$ cat src/rtl/pipelined_barrel_shifter.sv
// Pipelined barrel shifter. Each stage shifts by one power of two (LSB of the amount first).
// A single advance enable freezes the whole pipe under back-pressure.
module pipelined_barrel_shifter #(
    parameter  int WIDTH = 8,
    localparam int SW    = $clog2(WIDTH)
) (
    input  logic             clk,
    input  logic             rst_n,
    input  logic             in_valid,
    output logic             in_ready,
    input  logic [WIDTH-1:0] in_data,
    input  logic [SW-1:0]    in_amt,
    input  logic [1:0]       in_mode,
    output logic             out_valid,
    input  logic             out_ready,
    output logic [WIDTH-1:0] out_data,
    output logic             out_zero
);

    localparam logic [1:0] MODE_SLL = 2'b00;
    localparam logic [1:0] MODE_SRL = 2'b01;
    localparam logic [1:0] MODE_SRA = 2'b10;

    logic [WIDTH-1:0] r_data  [SW];
    logic [SW-1:0]    r_amt   [SW];
    logic [1:0]       r_mode  [SW];
    logic [SW-1:0]    r_valid;
    logic             w_adv;
    logic             w_unused;

    function automatic logic [WIDTH-1:0] shiftStage(
        input logic [WIDTH-1:0] data,
        input logic [1:0]       mode,
        input int               sh
    );
        logic [WIDTH-1:0] res;
        case (mode)
            MODE_SLL: res = data << sh;
            MODE_SRL: res = data >> sh;
            MODE_SRA: res = $signed(data) >>> sh;
            default:  res = (data << sh) | (data >> (WIDTH - sh));
        endcase
        return res;
    endfunction

    assign w_adv     = !r_valid[SW-1] || out_ready;
    assign in_ready  = w_adv;
    assign out_valid = r_valid[SW-1];
    assign out_data  = r_data[SW-1];
    assign out_zero  = r_valid[SW-1] && (r_data[SW-1] == '0);

    // The last stage has no further use for amount/mode; fold them into an unused sink.
    assign w_unused = ^{r_amt[SW-1], r_mode[SW-1]};

    // The amount travels down the pipe shifted right, so every stage inspects bit 0.
    always_ff @(posedge clk or negedge rst_n) begin
        if (!rst_n) begin
            r_valid <= '0;
            for (int k = 0; k < SW; k++) begin
                r_data[k] <= '0;
                r_amt[k]  <= '0;
                r_mode[k] <= '0;
            end
        end else if (w_adv) begin
            r_valid[0] <= in_valid;
            r_data[0]  <= in_amt[0] ? shiftStage(in_data, in_mode, 1) : in_data;
            r_amt[0]   <= in_amt >> 1;
            r_mode[0]  <= in_mode;
            for (int k = 1; k < SW; k++) begin
                r_valid[k] <= r_valid[k-1];
                r_data[k]  <= r_amt[k-1][0] ? shiftStage(r_data[k-1], r_mode[k-1], 1 << k)
                                            : r_data[k-1];
                r_amt[k]   <= r_amt[k-1] >> 1;
                r_mode[k]  <= r_mode[k-1];
            end
        end
    end

endmodule

$ cat config.mk
export PLATFORM = ihp-sg13g2
export DESIGN_NAME = pipelined_barrel_shifter
export DESIGN_NICKNAME = d
export VERILOG_FILES = /design/src/rtl/pipelined_barrel_shifter.sv
export SDC_FILE = /design/constraint.sdc
export NUM_CORES = 1
export LEC_CHECK = 0
export BUFFER_PORTS_ARGS = -buffer_cell sg13g2_buf_2
export CORE_UTILIZATION = 40
export DETAILED_ROUTE_END_ITERATION = 6
export GPL_TIMING_DRIVEN = 0
export SLEW_MARGIN = 5
export SYNTH_ARGS = -nofsm -noshare
export SYNTH_HDL_FRONTEND = slang
export SYNTH_SLANG_ARGS = --single-unit
$ cat constraint.sdc
create_clock -name clk -period 1.4 [get_ports clk]
set_input_delay 0.07 -clock clk [delete_from_list [all_inputs] [get_ports clk]]
set_output_delay 0.07 -clock clk [all_outputs]
set_load 0.01 [all_outputs]
==> results of run 1 <==
-- Yosys cell counts, types with 2 or more instances --
master    number
nor2b_1        3
nand2_1       18
mux2_2         2
a22oi_1        5
xnor2_1        2
inv_1         23
o21ai_1       34
a221oi_1       9
buf_4          2
buf_8          2
and2_1         4
dfrbpq_1      34
nor2_1         4
and4_1         2
nand2b_1      11
mux2_1        34
buf_1         10
buf_2          5
-- area by class of cell --
| cell class | instances | area share [%] |
|---|---|---|
| multi-input combinational | 134 | 38.8 |
| clock buffer | 9 | 3.17 |
| sequential | 34 | 40.4 |
| inverter | 24 | 3.30 |
| clock inverter | 6 | 0.793 |
| timing repair buffer | 43 | 8.81 |
| buffer | 19 | 4.71 |
-- state kept, by name, summed over array words and instances, names as in the netlist --
| register | count |
|---|---|
| r_data | 16 |
| out_data | 8 |
| r_mode | 4 |
| r_amt | 3 |
| r_valid | 3 |
-- cells in the final DEF, fill, tap and decap left out, drive strengths merged --
cell    instances
buf            71
mux2           36
o21ai          34
dfrbpq         34
inv            30
nand2          18
nand2b         11
a221oi          9
a22oi           5
nor2            4
and2            4
nor2b           4
and4            2
xnor2           2
nor4            1
or2             1
nand3b          1
a21o            1
nor3            1
-- per-stage QoR --
| stage | instance area, sq um | std cells | setup slack, ps |
|---|---|---|---|
| 6_report | 4120 | 269 | 186 |
| 5_1_grt | 4120 | 269 | 97.2 |
| 4_1_cts | 4120 | 269 | 80.7 |
| 3_5_place_dp | 3960 | 254 | 95.1 |
| 3_3_place_gp | 3840 | 238 | 468 |
| 2_1_floorplan | 3590 | 211 | 566 |
-- per-layer routing --
| layer | vias up | global-route usage (%) |
|---|---|---|
| Metal4 | 4 | 0 |
| Metal2 | 694 | 13.8 |
| Metal3 | 22 | 8.49 |
| Metal1 | 862 | - |
| Metal5 | - | 0 |
-- repair_timing --
item	CTS	global route
setup buffers	0	0
hold buffers	0	0
resized for setup	0	1
endpoints found under the setup margin	0	2
-- report_power, final --
part           internal [uW]  total (uW)  switching (uW)
Clock                    248         483             235
Combinational            525         974             449
Sequential              1750        1920             171
-- final timing paths --
check	cells after the start	to	start
max in group asynchronous	3	r_amt[6]	rst_n
hold reg to reg	1	r_valid[2]	r_valid[1]
hold / removal	3	r_amt[6]	in_amt[1]
setup / recovery	7	r_data[9]	r_valid[2]
min in group asynchronous	2	r_mode[3]	rst_n
setup reg to reg	7	r_data[9]	r_valid[2]
-- logic make-up after synthesis --
group | count (synthesis)
flip-flops | 34
XOR/XNOR | 2
multiplexers | 36
AND/OR/NAND/NOR | 47
buffers and inverters | 43
AO/OA/AOI/OAI | 49
-- tightest hold or removal path, cell delays in order --
cell and delay, ps:
buf_2 60, nand2_1 30, o21ai_1 40
==> results.py, run 1 <==
metrics = {
    "run_status": {
        "outcome": "finished, final reports clean",
    },
    "worst_setup_path": {
        "worst_ep_arrival_time_ps": 1310,
        "cpMostUsedCell": "buf_2",
        "path_class": "flop to flop",
        "cp-start-kind": "flop",
        "crit_fanout": 8,
        "path_buf_inv": 4,
        "worstPathRequired_ps": 1500,
        "slowest_stage": "dfrbpq_1",
        "regToRegSetupSlack_ps": 190,
        "cp_top_family": "buffers and inverters",
        "slowest_delay_ps": 210,
        "end_kind": "flop",
        "path_cells": "nor2b_2, buf_2, buf_2, buf_4, buf_1, nand2_1, o21ai_1",
    },
    "global_routing": {
        "grt_max_degree": 9,
        "antenna_found_initial": 0,
        "grt_pass1_vias": 1635,
        "grt_usage_pct": 5.40,
        "overflow": 0,
        "grt_pass1_wl_um": 10200,
    },
    "synthesis": {
        "synthMuxAreaShare_pct": 18.3,
        "synth.cell_area_sq_mm": 0.00359,
        "seq_area_frac_synth_pct": 46.3,
        "yosys.area.top_type": "dfrbpq_1",
        "synth_comb_area_leader": "multiplexers",
        "avgSynthCellArea_sq_um": 17.0,
        "synth_cell_types": 25,
        "synthTopCellsByArea": "dfrbpq_1, mux2_1, o21ai_1",
        "syn_nets": 228,
        "netlist_instances": 211,
        "synth_top_area_share_pct": 46.3,
        "synthXorXnorAreaFrac_pct": 0.808,
        "synth-seq-cells": 34,
        "yosysWarnings": 1,
        "ys.flop_type": "dfrbpq_1",
        "synth_compound_area_share_pct": 14.1,
        "synth-simple-area-share_pct": 11.3,
    },
    "timing": {
        "timing.final.crit_period_ps": 1210,
        "maxSlewViolCount": 0,
        "final.setup.tns_ps": 0,
        "finalHoldViolCount": 0,
        "drv_fanout": 0,
        "finClkSkew_ps": 3.60,
        "setup_viol": 0,
        "fmax_mhz": 824,
        "fin_crit_sh_pct": 86.7,
        "tightest_slew_ps": 320,
        "hold_slack_ps": 7.53,
        "rsz0062_at_grt": "false",
        "relSlewSlack_pct": 87.3,
    },
    "pwr": {
        "ir_worst_vdd_mv": 6.90,
        "leakage_uw": 0.294,
        "p_total_uw": 3380,
        "power_density_mw_per_mm2": 819,
    },
    "worst_hold_path": {
        "hp-class": "input pin to flop",
    },
    "floorplan": {
        "rows": 24,
        "core_area_sq_mm": 0.00853,
        "die_x_um": 130,
        "die_y_um": 130,
        "dieArea_sq_mm": 0.0168,
        "tap_cells": 0,
        "start_util_pct": 42.1,
        "pin_count": 28,
    },
    "drt": {
        "wl_per_cell_um": 23.9,
        "first_pass_iters": 4,
        "detail_route.vias_per_cell": 5.88,
        "ant_nets": 0,
        "wl_metal2_um": 3500,
        "drc": 0,
        "wl_metal4_um": 50,
        "drt_iter0_drc": 117,
        "wirelength_um": 6430,
        "num_vias": 1582,
        "dr_wl_metal3_um": 2870,
        "top_layer": "Metal5",
    },
    "flow_run": {
        "drv_cap": 0,
    },
    "clock_tree": {
        "clock-sinks": 34,
        "htree_levels": 3,
        "clk_latency_ps": 220,
        "cts.clk_slew.worst_paths_ps": 40,
        "cts-buffers-inserted": 9,
        "cts_tree": "done",
        "clk_path_buf_depth": 2,
        "cts_root_buf": "buf_4",
    },
    "finish": {
        "finish.utilization_pct": 48.3,
        "n_antenna_cell": 0,
        "fillers": 530,
        "area_growth_pct": 14.6,
        "finalNetCount": 282,
        "drive_gt1_share_pct": 18.6,
        "multi_input_area_sq_mm": 0.00160,
        "regArea_sq_mm": 0.00167,
    },
    "placed_design": {
        "dp_hpwl_um": 5080,
        "gp_congestion": 0.478,
        "portBuffers": 27,
    },
}
Power figures use the tool's default switching activity.
==> inputs of run 2 (changes only) <==
--- a/config.mk
+++ b/config.mk
@@ -8,2 +8,3 @@
 export BUFFER_PORTS_ARGS = -buffer_cell sg13g2_buf_2
+export CAP_MARGIN = 5
 export CORE_UTILIZATION = 40
==> constraint.sdc (replaced) <==
create_clock -name clk -period 1 [get_ports clk]
set_input_delay 0.05 -clock clk [delete_from_list [all_inputs] [get_ports clk]]
set_output_delay 0.05 -clock clk [all_outputs]
set_load 0.005 [all_outputs]
==> run 2 against run 1 <==
Net effect:
- die area stayed put
- via count rose by 2.5%
- clock power increased by 41%
- clock skew is 2.6 ps higher
- worst hold slack gained 8.0 ps
- critical path depth down 1
- highest routed layer is now Metal4
==> results.py, run 2 (synthesis results as in run 1) <==
metrics = {
    "floorplan": {
        "pin_count": 28,
        "core_area_sq_mm": 0.00853,
        "tap_cells": 0,
        "die_x_um": 130,
        "rows": 24,
        "start_util_pct": 42.1,
        "dieArea_sq_mm": 0.0168,
        "die_y_um": 130,
    },
    "worst_setup_path": {
        "startpoint": "r_mode[4]",
        "worst-r2r-cell-count": 6,
        "path_cells": "buf_8, buf_8, xnor2_1, buf_2, mux2_1, o21ai_1",
        "slowest_delay_ps": 190,
        "r2r-start": "r_mode[4]",
        "worst_ep_arrival_time_ps": 1040,
        "r2r_end": "r_data[11]",
        "slowest_stage": "dfrbpq_1",
        "crit_fanout": 8,
        "end_kind": "flop",
        "path_class": "flop to flop",
        "cp.depth": 6,
        "cp-start-kind": "flop",
        "cpMostUsedCell": "buf_8",
        "worstPathRequired_ps": 1090,
        "crit_path_end": "r_data[11]",
        "cp_top_family": "buffers and inverters",
        "regToRegSetupSlack_ps": 50,
        "path_buf_inv": 3,
    },
    "placed_design": {
        "gp_congestion": 0.478,
        "portBuffers": 27,
        "dp_hpwl_um": 5080,
    },
    "finish": {
        "finish.utilization_pct": 50.0,
        "finalNetCount": 285,
        "top_register": "r_data",
        "largest_reg_flops": 16,
        "drive_gt1_share_pct": 23.5,
        "mostFrequentLayoutCells": "buf_2, mux2_1, o21ai_1, dfrbpq_1, inv_1",
        "n_antenna_cell": 0,
        "area_growth_pct": 18.7,
        "layout_commonest_cell": "buf_2",
    },
    "clock_tree": {
        "clk_latency_ps": 220,
        "cts-buffers-inserted": 9,
        "clock-sinks": 34,
        "clk_path_buf_depth": 2,
        "cts_root_buf": "buf_4",
        "htree_levels": 3,
        "cts_tree": "done",
        "cts.clk_slew.worst_paths_ps": 40,
    },
    "timing": {
        "rsz0062_at_grt": "false",
        "finalHoldViolCount": 0,
        "tightest_slew_ps": 325,
        "fin_crit_sh_pct": 94.8,
        "setup_viol": 0,
        "final.setup.tns_ps": 0,
        "timing.final.crit_period_ps": 948,
        "finClkSkew_ps": 6.20,
        "hold_slack_ps": 15.5,
        "relSlewSlack_pct": 87.0,
        "fmax_mhz": 1060,
        "drv_fanout": 0,
        "maxSlewViolCount": 0,
    },
    "global_routing": {
        "grt_max_degree": 9,
        "grt_pass1_vias": 1649,
        "grt_usage_pct": 5.42,
        "antenna_found_initial": 0,
        "grt_pass1_wl_um": 10300,
        "overflow": 0,
    },
    "pwr": {
        "p_clk_share_pct": 14.1,
        "ir_worst_vdd_mv": 10.6,
        "power_density_mw_per_mm2": 1130,
        "leakage_uw": 0.288,
        "p_total_uw": 4820,
        "power_frac_comb_pct": 29.8,
        "swShare_pct": 24.9,
        "p_int_uw": 3620,
        "seqPwrFrac_pct": 56.1,
        "p_switching_uw": 1200,
    },
    "worst_hold_path": {
        "hp-class": "input pin to flop",
    },
    "drt": {
        "ant_nets": 0,
        "detail_route.vias_per_cell": 5.96,
        "drc": 0,
        "first_pass_iters": 4,
        "num_vias": 1621,
        "drt_iter0_drc": 73,
        "wl_per_cell_um": 24.2,
        "wirelength_um": 6570,
    },
    "flow_run": {
        "drv_cap": 0,
    },
    "run_status": {
        "outcome": "finished, final reports clean",
    },
}
==> run 2: worst register-to-register path: stages, from the launching register on <==
cell	delay [ps]
dfrbpq_1	190
buf_8	80
buf_8	80
xnor2_1	90
buf_2	120
mux2_1	170
o21ai_1	80
==> run 2: power groups by stage <==
stage               Combinational [uW]  Sequential [uW]  Clock (uW)
finish                            1440             2700         681
global route                      1590             2760         760
CTS                               1390             2700         689
detailed placement                1330             2710           0
global placement                  1270             2700           0
floorplan                          968             2630           0
==> run 2: per-layer routing <==
metal	global-route usage, %	vias up	wire length [um]
Metal2	13.8	725	3510
Metal3	8.55	24	2980
Metal1	-	872	-
Metal5	0	-	0
Metal4	0	0	81
==> run 2: timing repair <==
action | 4_1_cts | 5_1_grt
hold endpoints to repair | 1 | 0
endpoints found under the setup margin | 22 | 27
cloned | 0 | 0
pin swaps | 1 | 0
resized for setup | 13 | 11
hold buffers | 1 | 0
setup buffers | 1 | 1
==> run 2: area by class of cell <==
| type | instances | area, sq um |
|---|---|---|
| Buffer | 19 | 209 |
| Clock buffer | 9 | 131 |
| Clock inverter | 6 | 32.7 |
| Fill cell | 521 | 4270 |
| Inverter | 24 | 136 |
| Multi-Input combinational cell | 134 | 1620 |
| Sequential cell | 34 | 1670 |
| Timing Repair Buffer | 46 | 474 |
==> run 2: how the worst min path moves through the flow <==
stage	slack, ps	end	start	cells after the start
global placement	220	r_amt[6]	in_amt[1]	3
CTS	10	r_valid[0]	in_valid	2
global route	4	r_amt[7]	in_amt[2]	2
finish	20	r_valid[0]	in_valid	2
floorplan	150	out_data[0]	rst_n	0
detailed placement	220	r_amt[6]	in_amt[1]	3
==> run 2: metrics by stage <==
stage / cell area [sq um] / instances / setup slack [ps]
6_report: 4270 / 272 / 52.4
5_1_grt: 4270 / 272 / 2.80
4_1_cts: 4200 / 271 / 6.00
3_5_place_dp: 3960 / 254 / -305
3_3_place_gp: 3840 / 238 / 68.0
2_1_floorplan: 3590 / 211 / 166
==> inputs of run 3 (changes only) <==
- clock period: 1 -> 1.2 ns (I/O delays scaled with it)
==> run 3 against run 2 <==
Net effect:
- total power down 19%
- clock power down 18%
- first-iteration DRC count grew 63%
- combinational power shrank 22%
- cell count decreased by 0.37%
- wire length is 2.2% lower
- clock-buffer cell count stayed put
- cell area shrank 2.7%
- sequential power shrank 17%
- via count decreased by 2.5%
- non-clock buffer count down 1
- register-to-register slack gained 30 ps
- critical endpoint unchanged
==> results.py, run 3 (synthesis results as in run 1) <==
metrics = {
    "run_status": {
        "outcome": "finished, final reports clean",
    },
    "timing": {
        "finalHoldViolCount": 0,
        "rsz0062_at_grt": "false",
        "finClkSkew_ps": 3.61,
        "fin_crit_sh_pct": 92.9,
        "tightest_slew_ps": 320,
        "final.setup.tns_ps": 0,
        "drv_fanout": 0,
        "hold_slack_ps": 28.3,
        "relSlewSlack_pct": 87.3,
        "setup_viol": 0,
        "maxSlewViolCount": 0,
        "timing.final.crit_period_ps": 1110,
        "fmax_mhz": 897,
    },
    "finish": {
        "finish.utilization_pct": 48.7,
        "finalNetCount": 284,
        "top_register": "r_data",
        "drive_gt1_share_pct": 19.2,
        "n_antenna_cell": 0,
        "fillers": 527,
        "multi_input_area_sq_mm": 0.00160,
        "area_growth_pct": 15.5,
        "regArea_sq_mm": 0.00167,
        "largest_reg_flops": 16,
        "mostFrequentLayoutCells": "buf_2, mux2_1, o21ai_1, dfrbpq_1, inv_1",
        "final_cell_count_no_fill": 271,
    },
    "drt": {
        "wl_metal4_um": 82,
        "ant_nets": 0,
        "first_pass_iters": 4,
        "drc": 0,
        "wirelength_um": 6430,
        "num_vias": 1580,
        "wl_metal2_um": 3470,
        "dr_wl_metal3_um": 2880,
        "wl_per_cell_um": 23.7,
        "detail_route.vias_per_cell": 5.83,
        "drt_iter0_drc": 119,
    },
    "worst_setup_path": {
        "cp-start-kind": "flop",
        "r2r_end": "r_data[11]",
        "end_kind": "flop",
        "worst_ep_arrival_time_ps": 1200,
        "regToRegSetupSlack_ps": 90,
        "crit_fanout": 8,
        "worst-r2r-cell-count": 6,
        "path_class": "flop to flop",
        "worstPathRequired_ps": 1290,
        "crit_path_end": "r_data[11]",
        "r2r-start": "r_mode[4]",
        "startpoint": "r_mode[4]",
    },
    "flow_run": {
        "drv_cap": 0,
    },
    "global_routing": {
        "overflow": 0,
        "grt_pass1_wl_um": 10300,
        "grt_max_degree": 9,
        "grt_usage_pct": 5.41,
        "antenna_found_initial": 0,
        "grt_pass1_vias": 1644,
    },
    "floorplan": {
        "tap_cells": 0,
        "start_util_pct": 42.1,
        "core_area_sq_mm": 0.00853,
        "pin_count": 28,
        "die_y_um": 130,
        "dieArea_sq_mm": 0.0168,
        "rows": 24,
        "die_x_um": 130,
    },
    "pwr": {
        "leakage_uw": 0.293,
        "ir_worst_vdd_mv": 8.68,
        "p_total_uw": 3930,
        "power_density_mw_per_mm2": 946,
    },
    "placed_design": {
        "gp_congestion": 0.478,
        "portBuffers": 27,
        "dp_cells": 254,
        "dp_hpwl_um": 5080,
    },
    "clock_tree": {
        "cts_tree": "done",
        "htree_levels": 3,
        "clk_path_buf_depth": 2,
        "clk_latency_ps": 220,
        "clock-sinks": 34,
        "cts.clk_slew.worst_paths_ps": 40,
        "cts-buffers-inserted": 9,
        "cts_root_buf": "buf_4",
    },
    "worst_hold_path": {
        "hp-class": "input pin to flop",
    },
}
## run 3: cell type report
cell class,instances,area share [%]
Buffer,19,4.67
Timing Repair Buffer,45,9.52
Inverter,24,3.28
Multi-Input combinational cell,134,38.5
Sequential cell,34,40.1
Clock buffer,9,3.15
Clock inverter,6,0.786
## run 3: worst min path at each step
| stage | from | end | slack (ps) | cells after the start |
|---|---|---|---|---|
| floorplan | rst_n | out_data[0] | 160 | 0 |
| global placement | in_amt[1] | r_amt[6] | 230 | 3 |
| detailed placement | in_amt[1] | r_amt[6] | 230 | 3 |
| CTS | in_valid | r_valid[0] | 20 | 2 |
| global route | in_amt[2] | r_amt[7] | 10 | 2 |
| finish | in_valid | r_valid[0] | 30 | 2 |
## run 3: layer usage
metal / share of wire (%) / vias up / GRT usage (%)
Metal5: 0 / - / 0
Metal4: 1.3 / 0 / 0
Metal3: 45 / 21 / 8.51
Metal2: 54 / 692 / 13.8
Metal1: - / 867 / -
## run 3: power by group
part           internal (uW)  switching, uW
Combinational            624            503
Sequential              2040            200
Clock                    289            272
## run 3: repair_timing
action                                  4_1_cts  5_1_grt
hold endpoints to repair                      1        0
endpoints found under the setup margin        8        9
setup buffers                                 0        1
gates resized for setup                       2        1
cloned                                        0        0
hold buffers                                  1        0
pin swaps                                     0        1
## run 3: through the flow
| stage | setup WS [ps] | instance area [sq um] |
|---|---|---|
| floorplan | 366 | 3590 |
| global placement | 268 | 3840 |
| detailed placement | -105 | 3960 |
| CTS | 20.4 | 4140 |
| global route | 24.2 | 4150 |
| finish | 85.8 | 4150 |
## run 3: critical path, stage by stage, from the launching register on
cell,delay (ps)
dfrbpq_1,190
buf_8,70
buf_1,190
xnor2_1,140
buf_2,130
mux2_1,170
o21ai_1,80
